**src/rtl/sample_sequencer_if.sv**
```systemverilog
// Handshake bundle between the sample sequencer and its ADC, processor and DAC neighbours.
// The master side drives ticks, control and stage responses; the slave side is the sequencer.
interface sample_sequencer_if #(
  parameter int unsigned DATA_W = 10,
  parameter int unsigned CNT_W  = 8
);
  logic              tick;
  logic              enable;
  logic              clr_err;
  logic              adc_start;
  logic              adc_valid;
  logic [DATA_W-1:0] adc_data;
  logic              proc_start;
  logic [DATA_W-1:0] sample_out;
  logic              proc_done;
  logic [DATA_W-1:0] proc_data;
  logic              dac_start;
  logic [DATA_W-1:0] dac_data;
  logic              busy;
  logic [CNT_W-1:0]  overrun_cnt;
  logic [CNT_W-1:0]  timeout_cnt;
  logic              timeout_flag;

  modport master (
    output tick, enable, clr_err, adc_valid, adc_data, proc_done, proc_data,
    input  adc_start, proc_start, sample_out, dac_start, dac_data, busy,
           overrun_cnt, timeout_cnt, timeout_flag
  );

  modport slave (
    input  tick, enable, clr_err, adc_valid, adc_data, proc_done, proc_data,
    output adc_start, proc_start, sample_out, dac_start, dac_data, busy,
           overrun_cnt, timeout_cnt, timeout_flag
  );
endinterface

```
**src/rtl/sample_sequencer.sv**
```systemverilog
// Per-sample scheduler: ADC conversion -> processor -> DAC frame, one sample per accepted tick,
// with stage timeouts and saturating overrun/abort counters.
module sample_sequencer #(
  parameter int unsigned DATA_W     = 10,
  parameter int unsigned TIMEOUT    = 4095,
  parameter int unsigned DAC_CYCLES = 1200,
  parameter int unsigned CNT_W      = 8
) (
  input logic              sysclk,
  input logic              rst_n,
  sample_sequencer_if.slave bus
);

  localparam int unsigned TimerMax = (TIMEOUT > DAC_CYCLES) ? TIMEOUT : DAC_CYCLES;
  localparam int unsigned TimerW   = $clog2(TimerMax + 1);
  localparam logic [TimerW-1:0] TimeoutVal = TimerW'(TIMEOUT);
  localparam logic [TimerW-1:0] HoldLast   = TimerW'(DAC_CYCLES - 1);

  typedef enum logic [1:0] {StIdle, StAdcWait, StProcWait, StDacHold} state_e;

  state_e            state_q, state_d;
  logic [TimerW-1:0] timer_q, timer_d;
  logic              adc_start_q, adc_start_d;
  logic              proc_start_q, proc_start_d;
  logic              dac_start_q, dac_start_d;
  logic [DATA_W-1:0] sample_q, sample_d;
  logic [DATA_W-1:0] dac_q, dac_d;
  logic              busy_q, busy_d;
  logic [CNT_W-1:0]  overrun_q, overrun_d;
  logic [CNT_W-1:0]  timeout_q, timeout_d;
  logic              flag_q, flag_d;

  logic go_adc, go_proc, go_dac, abort, overrun_evt;

  always_ff @(posedge sysclk or negedge rst_n) begin
    if (!rst_n) begin
      state_q      <= StIdle;
      timer_q      <= '0;
      adc_start_q  <= 1'b0;
      proc_start_q <= 1'b0;
      dac_start_q  <= 1'b0;
      sample_q     <= '0;
      dac_q        <= '0;
      busy_q       <= 1'b0;
      overrun_q    <= '0;
      timeout_q    <= '0;
      flag_q       <= 1'b0;
    end else begin
      state_q      <= state_d;
      timer_q      <= timer_d;
      adc_start_q  <= adc_start_d;
      proc_start_q <= proc_start_d;
      dac_start_q  <= dac_start_d;
      sample_q     <= sample_d;
      dac_q        <= dac_d;
      busy_q       <= busy_d;
      overrun_q    <= overrun_d;
      timeout_q    <= timeout_d;
      flag_q       <= flag_d;
    end
  end

  // A response arriving on the timeout cycle is still accepted: valid/done is tested first.
  always_comb begin
    state_d = state_q;
    timer_d = timer_q + TimerW'(1);
    go_adc  = 1'b0;
    go_proc = 1'b0;
    go_dac  = 1'b0;
    abort   = 1'b0;
    unique case (state_q)
      StIdle: begin
        timer_d = '0;
        if (bus.tick && bus.enable) begin
          state_d = StAdcWait;
          go_adc  = 1'b1;
        end
      end
      StAdcWait: begin
        if (bus.adc_valid) begin
          state_d = StProcWait;
          timer_d = '0;
          go_proc = 1'b1;
        end else if (timer_q == TimeoutVal) begin
          state_d = StIdle;
          timer_d = '0;
          abort   = 1'b1;
        end
      end
      StProcWait: begin
        if (bus.proc_done) begin
          state_d = StDacHold;
          timer_d = '0;
          go_dac  = 1'b1;
        end else if (timer_q == TimeoutVal) begin
          state_d = StIdle;
          timer_d = '0;
          abort   = 1'b1;
        end
      end
      StDacHold: begin
        if (timer_q == HoldLast) begin
          state_d = StIdle;
          timer_d = '0;
        end
      end
      default: begin
        state_d = StIdle;
        timer_d = '0;
      end
    endcase
  end

  always_comb begin
    overrun_evt  = bus.tick && (state_q != StIdle);
    adc_start_d  = go_adc;
    proc_start_d = go_proc;
    dac_start_d  = go_dac;
    sample_d     = go_proc ? bus.adc_data : sample_q;
    dac_d        = go_dac ? bus.proc_data : dac_q;
    busy_d       = (state_d != StIdle);
    // Clear wipes history, but an event in the same cycle still lands as a count of one.
    if (bus.clr_err) begin
      overrun_d = {{(CNT_W-1){1'b0}}, overrun_evt};
      timeout_d = {{(CNT_W-1){1'b0}}, abort};
      flag_d    = abort;
    end else begin
      overrun_d = (overrun_evt && (overrun_q != '1)) ? overrun_q + CNT_W'(1) : overrun_q;
      timeout_d = (abort && (timeout_q != '1)) ? timeout_q + CNT_W'(1) : timeout_q;
      flag_d    = flag_q | abort;
    end
  end

  assign bus.adc_start    = adc_start_q;
  assign bus.proc_start   = proc_start_q;
  assign bus.dac_start    = dac_start_q;
  assign bus.sample_out   = sample_q;
  assign bus.dac_data     = dac_q;
  assign bus.busy         = busy_q;
  assign bus.overrun_cnt  = overrun_q;
  assign bus.timeout_cnt  = timeout_q;
  assign bus.timeout_flag = flag_q;

endmodule
```
**src/flat_wrapper.sv**
```systemverilog
// flat-port wrapper written by rule: the top's interface ports become plain ports
module sample_sequencer_flat 
#(
  parameter int unsigned DATA_W     = 10,
  parameter int unsigned TIMEOUT    = 4095,
  parameter int unsigned DAC_CYCLES = 1200,
  parameter int unsigned CNT_W      = 8
)
  (sysclk, rst_n, bus_tick, bus_enable, bus_clr_err, bus_adc_valid, bus_adc_data, bus_proc_done, bus_proc_data, bus_adc_start, bus_proc_start, bus_sample_out, bus_dac_start, bus_dac_data, bus_busy, bus_overrun_cnt, bus_timeout_cnt, bus_timeout_flag);
  sample_sequencer_if #(.DATA_W(DATA_W), .CNT_W(CNT_W)) bus_i ();
  input logic sysclk;
  input logic rst_n;
  input wire logic [$bits(bus_i.tick)-1:0] bus_tick;
  input wire logic [$bits(bus_i.enable)-1:0] bus_enable;
  input wire logic [$bits(bus_i.clr_err)-1:0] bus_clr_err;
  input wire logic [$bits(bus_i.adc_valid)-1:0] bus_adc_valid;
  input wire logic [$bits(bus_i.adc_data)-1:0] bus_adc_data;
  input wire logic [$bits(bus_i.proc_done)-1:0] bus_proc_done;
  input wire logic [$bits(bus_i.proc_data)-1:0] bus_proc_data;
  output wire logic [$bits(bus_i.adc_start)-1:0] bus_adc_start;
  output wire logic [$bits(bus_i.proc_start)-1:0] bus_proc_start;
  output wire logic [$bits(bus_i.sample_out)-1:0] bus_sample_out;
  output wire logic [$bits(bus_i.dac_start)-1:0] bus_dac_start;
  output wire logic [$bits(bus_i.dac_data)-1:0] bus_dac_data;
  output wire logic [$bits(bus_i.busy)-1:0] bus_busy;
  output wire logic [$bits(bus_i.overrun_cnt)-1:0] bus_overrun_cnt;
  output wire logic [$bits(bus_i.timeout_cnt)-1:0] bus_timeout_cnt;
  output wire logic [$bits(bus_i.timeout_flag)-1:0] bus_timeout_flag;
  assign bus_i.tick = bus_tick;
  assign bus_i.enable = bus_enable;
  assign bus_i.clr_err = bus_clr_err;
  assign bus_i.adc_valid = bus_adc_valid;
  assign bus_i.adc_data = bus_adc_data;
  assign bus_i.proc_done = bus_proc_done;
  assign bus_i.proc_data = bus_proc_data;
  assign bus_adc_start = bus_i.adc_start;
  assign bus_proc_start = bus_i.proc_start;
  assign bus_sample_out = bus_i.sample_out;
  assign bus_dac_start = bus_i.dac_start;
  assign bus_dac_data = bus_i.dac_data;
  assign bus_busy = bus_i.busy;
  assign bus_overrun_cnt = bus_i.overrun_cnt;
  assign bus_timeout_cnt = bus_i.timeout_cnt;
  assign bus_timeout_flag = bus_i.timeout_flag;
  sample_sequencer #(.DATA_W(DATA_W), .TIMEOUT(TIMEOUT), .DAC_CYCLES(DAC_CYCLES), .CNT_W(CNT_W)) u_core (.sysclk(sysclk), .rst_n(rst_n), .bus(bus_i));
endmodule
```
**config.mk**
```make
export PLATFORM = asap7
export DESIGN_NAME = sample_sequencer_flat
export DESIGN_NICKNAME = d
export VERILOG_FILES = /design/src/rtl/sample_sequencer_if.sv /design/src/rtl/sample_sequencer.sv /design/src/flat_wrapper.sv
export SDC_FILE = /design/constraint.sdc
export NUM_CORES = 1
export LEC_CHECK = 0
export BUFFER_PORTS_ARGS = -buffer_cell BUFx2_ASAP7_75t_R
export CORE_ASPECT_RATIO = 0.7
export CORE_MARGIN = 2
export CORE_UTILIZATION = 30
export CORNER = BC
export CTS_BUF_LIST = BUFx4_ASAP7_75t_R BUFx8_ASAP7_75t_R BUFx16f_ASAP7_75t_R
export DETAILED_ROUTE_END_ITERATION = 6
export REMOVE_ABC_BUFFERS = 1
export SLEW_MARGIN = 40
export SYNTH_ARGS = -nofsm -noshare
export SYNTH_HDL_FRONTEND = slang
export SYNTH_SLANG_ARGS = --single-unit
```
**constraint.sdc**
```tcl
# times in ps, capacitances in fF
create_clock -name sysclk -period 535 [get_ports sysclk]
set_input_delay 26.75 -clock sysclk [delete_from_list [all_inputs] [get_ports sysclk]]
set_output_delay 26.75 -clock sysclk [all_outputs]
set_load 0.5 [all_outputs]
```
======== Word level (Yosys, flattened, before mapping) ========
Cells that the tools add are included.
operators by class
  add/subtract/negate cells ............... 3
  eq/ne operators ......................... 7
  muxes and demuxes ....................... 26
  bitwise logic cells ..................... 1
  reduce and logical (&&, ||, !) cells .... 9
operator list
  operator                                                                  number
  12-bit two-way mux                                                        4
  12-bit one-hot mux with 4 select lines                                    1
  8-bit two-way mux                                                         4
  8-bit by 1-bit adder with 8-bit output (second input constant)            2
  8-bit != test (second input constant)                                     2
  12-bit by 1-bit adder with 12-bit output (second input constant)          1
  12-bit by 11-bit equality test with 1-bit output (second input constant)  1
  12-bit equality test (second input constant)                              1
  1-bit two-way mux                                                         10
  2-bit two-way mux                                                         5
  2-bit one-hot mux with 4 select lines                                     1
  2-bit nonzero test                                                        4
  2-bit equality test (second input constant)                               2
  1-bit logical AND                                                         4
  2-bit by 1-bit equality test with 1-bit output (second input constant)    1
  2-bit logical NOT                                                         1
  1-bit one-hot mux with 2 select lines                                     1
  1-bit bitwise OR                                                          1
storage, ports and cells
  flip-flop bits (word level) ............. 55
  bits of input ports ..................... 27
  output and inout port bits .............. 41
  word-level logic and storage cells ...... 57

======== Longest topological paths before layout ========
Gate-level depths: netlist of the first run.
  depth in word-level cells ............... 7
  mapped depth ............................ 6
  gate-level depth less buffers ........... 5

======== Worst setup path after synthesis of the first run ========
Ideal clock, no wire load.
  kind .................................... register to register
  start point ............................. register u_core.timer_q[1]
  end point ............................... register u_core.timeout_q[4], in the netlist u_core.bus.timeout_cnt[4]
  setup time .............................. 14.8 ps
  arrival ................................. 212.7 ps
  required time ........................... 520.2 ps
  path slack .............................. 307.5 ps
  cell stages (with the launch flop) ...... 6
  path buffers ............................ 0
  clock period less this slack ............ 227.5 ps
  cell sequence ........................... DFFASRHQNx1 > OR5x1 > OR4x2 > AOI211x1 > AO31x2 > OA211x2
on the way
  word-level cells in the longest chain between the ends .. 6
  elaborated cells between the ends (all ways) .. 7
  those cells by class .................... eq/ne (1); mux (4); reduce/logical (2)
ends and longest elaborated chain
  element                                    line                                            text
  start, declared                            sample_sequencer.sv:22                          logic [TimerW-1:0] timer_q, timer_d;
  start signal, assigned                     sample_sequencer.sv:50                          timer_q <= timer_d;
  12-bit equality test (*)                   sample_sequencer.sv:84, sample_sequencer.sv:95
  1-bit two-way mux (*)                      sample_sequencer.sv:84, sample_sequencer.sv:95
  1-bit two-way mux (on tied branches)       sample_sequencer.sv:91, sample_sequencer.sv:80
  1-bit one-hot mux with 2 select lines (*)  sample_sequencer.sv:71                          unique case (state_q)
  1-bit logical AND (*)                      sample_sequencer.sv:129                         timeout_d = (abort && (timeout_q != '1)) ? timeout_q + CNT_W'(1) : timeout_q;
  2-bit nonzero test (no source line) (*)    n/a
  end signal, assigned                       sample_sequencer.sv:58                          timeout_q <= timeout_d;
  end, declared                              sample_sequencer.sv:30                          logic [CNT_W-1:0] timeout_q, timeout_d;
Mark *: on every way between the ends. The rest lies on a longest branch, timed or not.
A chain may end at the register's enable or synchronous reset.

======== Final worst setup path of the first run ========
  start point ............................. register u_core.timer_q[0]
  end point ............................... register u_core.timer_q[9]
on the way
  word-level cells in the longest chain between the ends .. 4
  elaborated cells between the ends (all ways) .. 8
  those cells by class .................... add/sub (1); eq/ne (2); mux (5)
ends and longest elaborated chain
  element                                                                                  line
  12-bit by 1-bit adder with 12-bit output / 12-bit equality test (equally long branches)  sample_sequencer.sv:66, sample_sequencer.sv:84, sample_sequencer.sv:95
  12-bit two-way mux                                                                       sample_sequencer.sv:84, sample_sequencer.sv:95
  12-bit two-way mux (on tied branches)                                                    sample_sequencer.sv:91, sample_sequencer.sv:80
  12-bit one-hot mux with 4 select lines (*)                                               sample_sequencer.sv:71
  via u_core.timer_d[9]                                                                    sample_sequencer.sv:22
The timed path passes the listed nets; every way through them passes the cells marked *.

==> results of run 1 <==
## sequential cells by signal, summed over array words and instances (netlist names)
register and flops:
u_core.bus.adc_start 1, u_core.bus.busy 1, u_core.bus.dac_data 10, u_core.bus.dac_start 1
u_core.bus.overrun_cnt 8, u_core.bus.proc_start 1, u_core.bus.sample_out 10, u_core.bus.timeout_cnt 8
u_core.bus.timeout_flag 1, u_core.state_q 2, u_core.timer_q 12
## per-layer routing
metal / vias up / part of all wire [%]
M7: - / 0
M6: 0 / 0
M5: 0 / 3.3
M4: 38 / 10
M3: 157 / 41
M2: 1573 / 46
M1: 1097 / -
## timing repair
action	in CTS	in global routing
hold buffers	21	3
endpoints found under the hold margin	21	18
resized for setup	0	0
## where the power goes
part           internal (W)  switching [W]  leakage [nW]  total [W]
registers          0.000177      0.0000337          5.92   0.000211
clock network     0.0000326      0.0000484         0.614  0.0000810
logic              0.000104      0.0000889          15.6   0.000193
## metrics by stage
step / std cells / area [um2] / power (W) / setup slack, ps / util, %
final: 477 / 50.3 / 0.000485 / 284 / 40.6
after global placement: 444 / 47.3 / 0.000401 / 292 / 38.2
after detailed placement: 444 / 47.3 / 0.000404 / 289 / 38.2
after global routing: 477 / 50.3 / 0.000507 / 278 / 40.6
after floorplan: 309 / 40.4 / 0.000339 / 305 / -
after CTS: 472 / 49.6 / 0.000488 / 286 / 40.0
## cell usage in the layout, fill, tap and decap left out, types with 4 or more instances in the layout
| cell type | netlist | final |
|---|---|---|
| BUFx2 | 7 | 91 |
| DFFASRHQNx1 | 55 | 55 |
| TIEHIx1 | 1 | 55 |
| INVx1 | 52 | 52 |
| AO21x1 | 23 | 23 |
| NOR2x1 | 21 | 21 |
| NAND2x1 | 17 | 17 |
| AND3x1 | 13 | 13 |
| OR4x1 | 12 | 12 |
| OR3x1 | 8 | 8 |
| OA211x2 | 7 | 7 |
| OR2x2 | 6 | 6 |
| OAI21x1 | 5 | 5 |
| AND3x2 | 5 | 5 |
| BUFx4 | 0 | 5 |
| AND2x2 | 4 | 4 |
| OA21x2 | 4 | 4 |
## cell families (layout without fill, tap and decap cells)
group | Yosys count | after routing | share of synthesized area (%)
other cells | 1 | 55 | 0.113
xor+xnor | 4 | 4 | 1.66
flops | 55 | 55 | 53.9
simple gates | 96 | 96 | 23.1
compound gates | 47 | 47 | 13.8
buf+inv | 60 | 152 | 7.43
## path summary, 6_finish.rpt
path / end / slack (ps) / depth (start not counted)
worst min-delay path: u_core.bus.dac_data[4] / 2 / 4
worst max-delay path: u_core.timer_q[9] / 284 / 5
max in group asynchronous: u_core.timer_q[4] / 469 / 4
min in group asynchronous: u_core.bus.dac_data[2] / 9 / 3
worst min register to register: u_core.bus.overrun_cnt[7] / 45 / 1
worst max register to register: u_core.timer_q[9] / 284 / 5
## final cells by class
class	instances	area, um2	area share [%]
Clock buffer	6	0.685	1.36
Clock inverter	1	0.102	0.203
Inverter	52	2.27	4.52
Multi-Input combinational cell	147	14.9	29.6
Sequential cell	55	20.8	41.4
Tap cell	68	1.98	3.94
Tie cell	55	2.41	4.78
Timing Repair Buffer	93	7.13	14.2
## tightest hold or removal path: stages
cell and delay (ps):
BUFx2 11, INVx1 6, NAND2x1 6, OA21x2 11
==> reports/metrics.cfg, run 1 <==
[run_status]
outcome = complete, no violations

[synthesis]
ys_warn_count = 1
synth_most_common_cell = DFFASRHQNx1
ys.flop_type = DFFASRHQNx1
async_flop_share_pct = 100
yosysUniqueCellTypes = 30
yosysTopAreaCell = DFFASRHQNx1
seq_area_frac_synth_pct = 53.9
synth_cells = 263
syn_area_um2 = 38.7
synthTopCellsByArea = DFFASRHQNx1, INVx1, AO21x1
synthTopCellsByCount = DFFASRHQNx1, INVx1, AO21x1
synth_top_area_share_pct = 53.9
synth_seq_cells = 55
avgSynthCellArea_um2 = 0.147

[critical_path]
worstPathArrival_ps = 291
cp_top_family = simple AND/OR/NAND/NOR gates
cp-end-kind = flip-flop
cpPeakStageDelay_ps = 59
worst-path-buf-inv = 0
startpoint = u_core.timer_q[0]
cp.required_ps = 575
path_cells = OR5x1, OR4x2, OR2x2, AO21x1, OA211x2
r2r_start = u_core.timer_q[0]
path_class = reg2reg
cpMaxStageDelayCell = DFFASRHQNx1
path_max_fanout = 12
worstSetupStartpointType = flip-flop

[sta]
hold_viol = 0
finalHoldWorstSlack_ps = 2.38
slew_viol_final = 0
setup_violations = 0
maxClockFrequency_mhz = 3990
finalCritPeriodShare_pct = 46.9
rsz0062_at_grt = false
min_period_ps = 251
skew_ps = 3.63
maxSlewHeadroom_pct = 55.8
setup_tns_ps = 0
tightest_slew_ps = 141

[power_and_ir_drop]
p_per_area_nw_per_um2 = 9630
leakage_nw = 22.1
ir_drop_uv = 2390

[job]
cap_viol_max_count = 0

[global_route]
gr-usage-m4_pct = 2.06
grt_max_degree = 56
grt_pass1_vias = 2628
top_usage_layer = M2
grtUsagem3_pct = 7.09
use_m2_pct = 11.0
overflow = 0
grt_usage_pct = 4.31
grt_pass1_wl_mm = 1.35

[floorplanning]
rows = 34
dieArea_um2 = 237
die_y_um = 13.5
fp.coreArea_um2 = 124
io_pins = 68
start_util_pct = 31.2
die_width_um = 17.6

[place]
dp_hpwl_um = 626
io_buffers = 67
gp_congestion = 0.525

[layout]
nNetsFinal = 436
diodes = 0
syn2layout_area_growth_pct = 30.2
num-fill-cells = 616
drive_gt1_share_pct = 33.3

[clock_network]
clk_latency_ps = 45
cts_setup_buffers = 0
cts_max_path_buffers = 2
clock-sinks = 55
htree_num_levels = 2
clk_pin_slew_ps = 22
cts_tree = done
root_buffer = BUFx4
cts_inserted_buffers = 5

[drt]
drtIter0Drc = 61
ant_nets = 0
drt-total-wl_um = 843
wire_per_inst_um = 1.77
wl_m4_um = 84
m3RoutedLength_um = 346
dr.pass1.iters = 4
num_vias = 2865
m2_length_um = 384
drc = 0
routed_via_density = 6.01

[worst_hold_path]
min_from = bus_proc_data[4]
hp-class = in2reg

(Power assumes the default switching activity.)
==> inputs of run 2 (changes only) <==
ABC_AREA = 1   (was not set)
clock period = 220 ps   (was 535 ps; I/O delays follow)
==> run 2 against run 1 <==
Via count rose by 13%. Maximum frequency rose by 23%. Sequential cell count did not move. Largest cell class unchanged. Area after synthesis rose by 16%.
==> reports/metrics.cfg, run 2 <==
[run_status]
outcome = complete, no violations

[critical_path]
endpoint = u_core.bus.timeout_cnt[3]
worstSetupStartpointType = flip-flop
cpPeakStageDelay_ps = 54  ; -4 ps
path_cells = INVx1, NAND2x1, OAI22x1, NAND3x2, INVx5, AOI21x1, NAND2x1, NAND2x1
worstPathArrival_ps = 236  ; -55 ps
r2r_start = u_core.state_q[1]
crit_cells = 8  ; +3
cp_top_family = simple AND/OR/NAND/NOR gates
r2r_end = u_core.bus.timeout_cnt[3]
startpoint = u_core.state_q[1]
cp.required_ps = 252  ; -323 ps
r2r_cells = 8  ; +3
r2r_slack_ps = 16  ; -268 ps
worst-path-buf-inv = 2  ; +2
cp-end-kind = flip-flop
cpMaxStageDelayCell = DFFASRHQNx1
worst_path_most_repeated_cell = NAND2x1
path_class = reg2reg
path_max_fanout = 8  ; -4

[sta]
setup_violations = 0  ; unchanged
finalCritPeriodShare_pct = 92.6  ; +46 points
maxSlewHeadroom_pct = 65.6  ; +9.8 points
maxClockFrequency_mhz = 4910  ; +23%
rsz0062_at_grt = false
finalHoldWorstSlack_ps = 4.27  ; +1.89 ps
setup_tns_ps = 0  ; unchanged
tightest_slew_ps = 110  ; -31.3 ps
skew_ps = 3.12  ; -0.506 ps
min_period_ps = 204  ; -47.1 ps
hold_viol = 0  ; unchanged
slew_viol_final = 0  ; unchanged

[clock_network]
cts_setup_buffers = 0  ; unchanged
htree_num_levels = 2  ; unchanged
clk_latency_ps = 45  ; about the same
cts_tree = done
clk_pin_slew_ps = 23  ; about the same
cts_inserted_buffers = 5  ; unchanged
cts_hold_buf = 73  ; +250%
clock-sinks = 55  ; unchanged
root_buffer = BUFx4
cts_max_path_buffers = 2  ; unchanged
cts_resized = 0  ; unchanged

[floorplanning]
io_pins = 68  ; unchanged
die_width_um = 18.6  ; +6.0%
dieArea_um2 = 265  ; +12%
fp.coreArea_um2 = 145  ; +17%
rows = 37  ; +8.8%
die_y_um = 14.2  ; +5.5%
start_util_pct = 30.9  ; -0.25 points

[synthesis]
yosysTopAreaCell = DFFASRHQNx1
syn_area_um2 = 44.9  ; +16%
synth_top_area_share_pct = 46.4  ; -7.5 points
async_flop_share_pct = 100  ; unchanged
synthTopCellsByArea = DFFASRHQNx1, NOR2x1, NAND2x1
seq_area_frac_synth_pct = 46.4  ; -7.5 points
ys.flop_type = DFFASRHQNx1
ys_warn_count = 1  ; unchanged
avgSynthCellArea_um2 = 0.147  ; -0.18%
yosysUniqueCellTypes = 27  ; -10%
synth_seq_cells = 55  ; unchanged
synth_cells = 306  ; +16%
synth_most_common_cell = DFFASRHQNx1
synthTopCellsByCount = DFFASRHQNx1, INVx1, NOR2x1

[layout]
final_cell_mix = BUFx2, DFFASRHQNx1, TIEHIx1
nNetsFinal = 531  ; +22%
multi_input_area_um2 = 20.4  ; +37%
final_common_cell = BUFx2
largest_register_ffs = 12  ; unchanged
diodes = 0  ; unchanged
register_area_um2 = 20.8  ; unchanged
finalInstanceArea_um2 = 60.2  ; +20%
drive_gt1_share_pct = 38.4  ; +5.2 points
num-fill-cells = 726  ; +18%
largest-register = u_core.timer_q
syn2layout_area_growth_pct = 34.1

[global_route]
grt_pass1_vias = 3085  ; +17%
grt_max_degree = 34  ; -39%
grt_usage_pct = 4.34  ; +0.033 points
overflow = 0  ; unchanged
grt_pass1_wl_mm = 1.50  ; +12%

[worst_hold_path]
hp-class = in2reg
hold_depth = 3  ; -1

[job]
cap_viol_max_count = 0  ; unchanged

[drt]
dr.pass1.iters = 3  ; -1
drc = 0  ; unchanged
routed_via_density = 5.59  ; -6.9%
drtIter0Drc = 82  ; +34%
num_vias = 3238  ; +13%
ant_nets = 0  ; unchanged
wire_per_inst_um = 1.60  ; -9.4%
drt-total-wl_um = 927  ; +10%

[power_and_ir_drop]
ir_drop_uv = 5340  ; +120%
leakage_nw = 27.9  ; +26%
finalPower_w = 0.00139  ; +190%
p_per_area_nw_per_um2 = 23100  ; +140%

[place]
io_buffers = 67  ; unchanged
placed_area_um2 = 54.0  ; +14%
dp_hpwl_um = 686  ; +9.6%
gp_congestion = 0.565  ; +7.6%

## run 2: logic make-up (layout without fill, tap and decap cells)
| family | count (synthesis) | count (layout) | synth area share, % |
|---|---|---|---|
| buf+inv | 68 | 213 | 8.08 |
| other cells | 1 | 55 | 0.0974 |
| flops | 55 | 55 | 46.4 |
| simple gates | 110 | 110 | 26.8 |
| xor+xnor | 15 | 15 | 5.36 |
| compound gates | 57 | 57 | 13.2 |
## run 2: worst min path at each step
stage,end,start,slack (ps)
2_1_floorplan,u_core.bus.adc_start,rst_n,-6
3_3_place_gp,u_core.bus.dac_data[5],bus_proc_data[5],26
3_5_place_dp,u_core.bus.dac_data[5],bus_proc_data[5],26
4_1_cts,u_core.bus.timeout_cnt[7],bus_clr_err,4
5_1_grt,u_core.bus.busy,bus_adc_valid,4
6_report,u_core.bus.timeout_cnt[4],bus_clr_err,4
## run 2: per-stage QoR
step	util (%)	std cells	worst slack [ps]
floorplan	-	351	17.9
global placement	37.2	498	24.3
detailed placement	37.2	498	21.1
CTS	41.5	579	17.6
global route	41.5	579	8.58
finish	41.5	579	16.3
## run 2: layout make-up
cell class	instances	area share [%]
tie cells	55	4.00
clock buffers	6	1.14
inverters	59	4.58
repair buffers	146	17.9
clock inverters	2	0.315
well taps	74	3.58
flip-flops and latches	55	34.6
multi-input cells	182	33.8
## run 2: layer usage
metal	global-route usage [%]	up-vias	routed length [um]
M1	-	1277	-
M5	1.08	0	31
M7	0	-	0
M3	7.89	138	401
M2	10.1	1788	400
M4	2.22	35	94
M6	0	0	0
## run 2: tightest hold or removal path, delay by kind of cell
kind	cells	cell delay, ps
buffers and inverters	2	40
AO/OA/AOI/OAI	1	10
## run 2: power by group
group	switching, W	internal (W)	total, W
Clock	0.000128	0.0000824	0.000210
Sequential	0.0000930	0.000435	0.000528
Combinational	0.000307	0.000345	0.000652
Total	0.000528	0.000863	0.00139
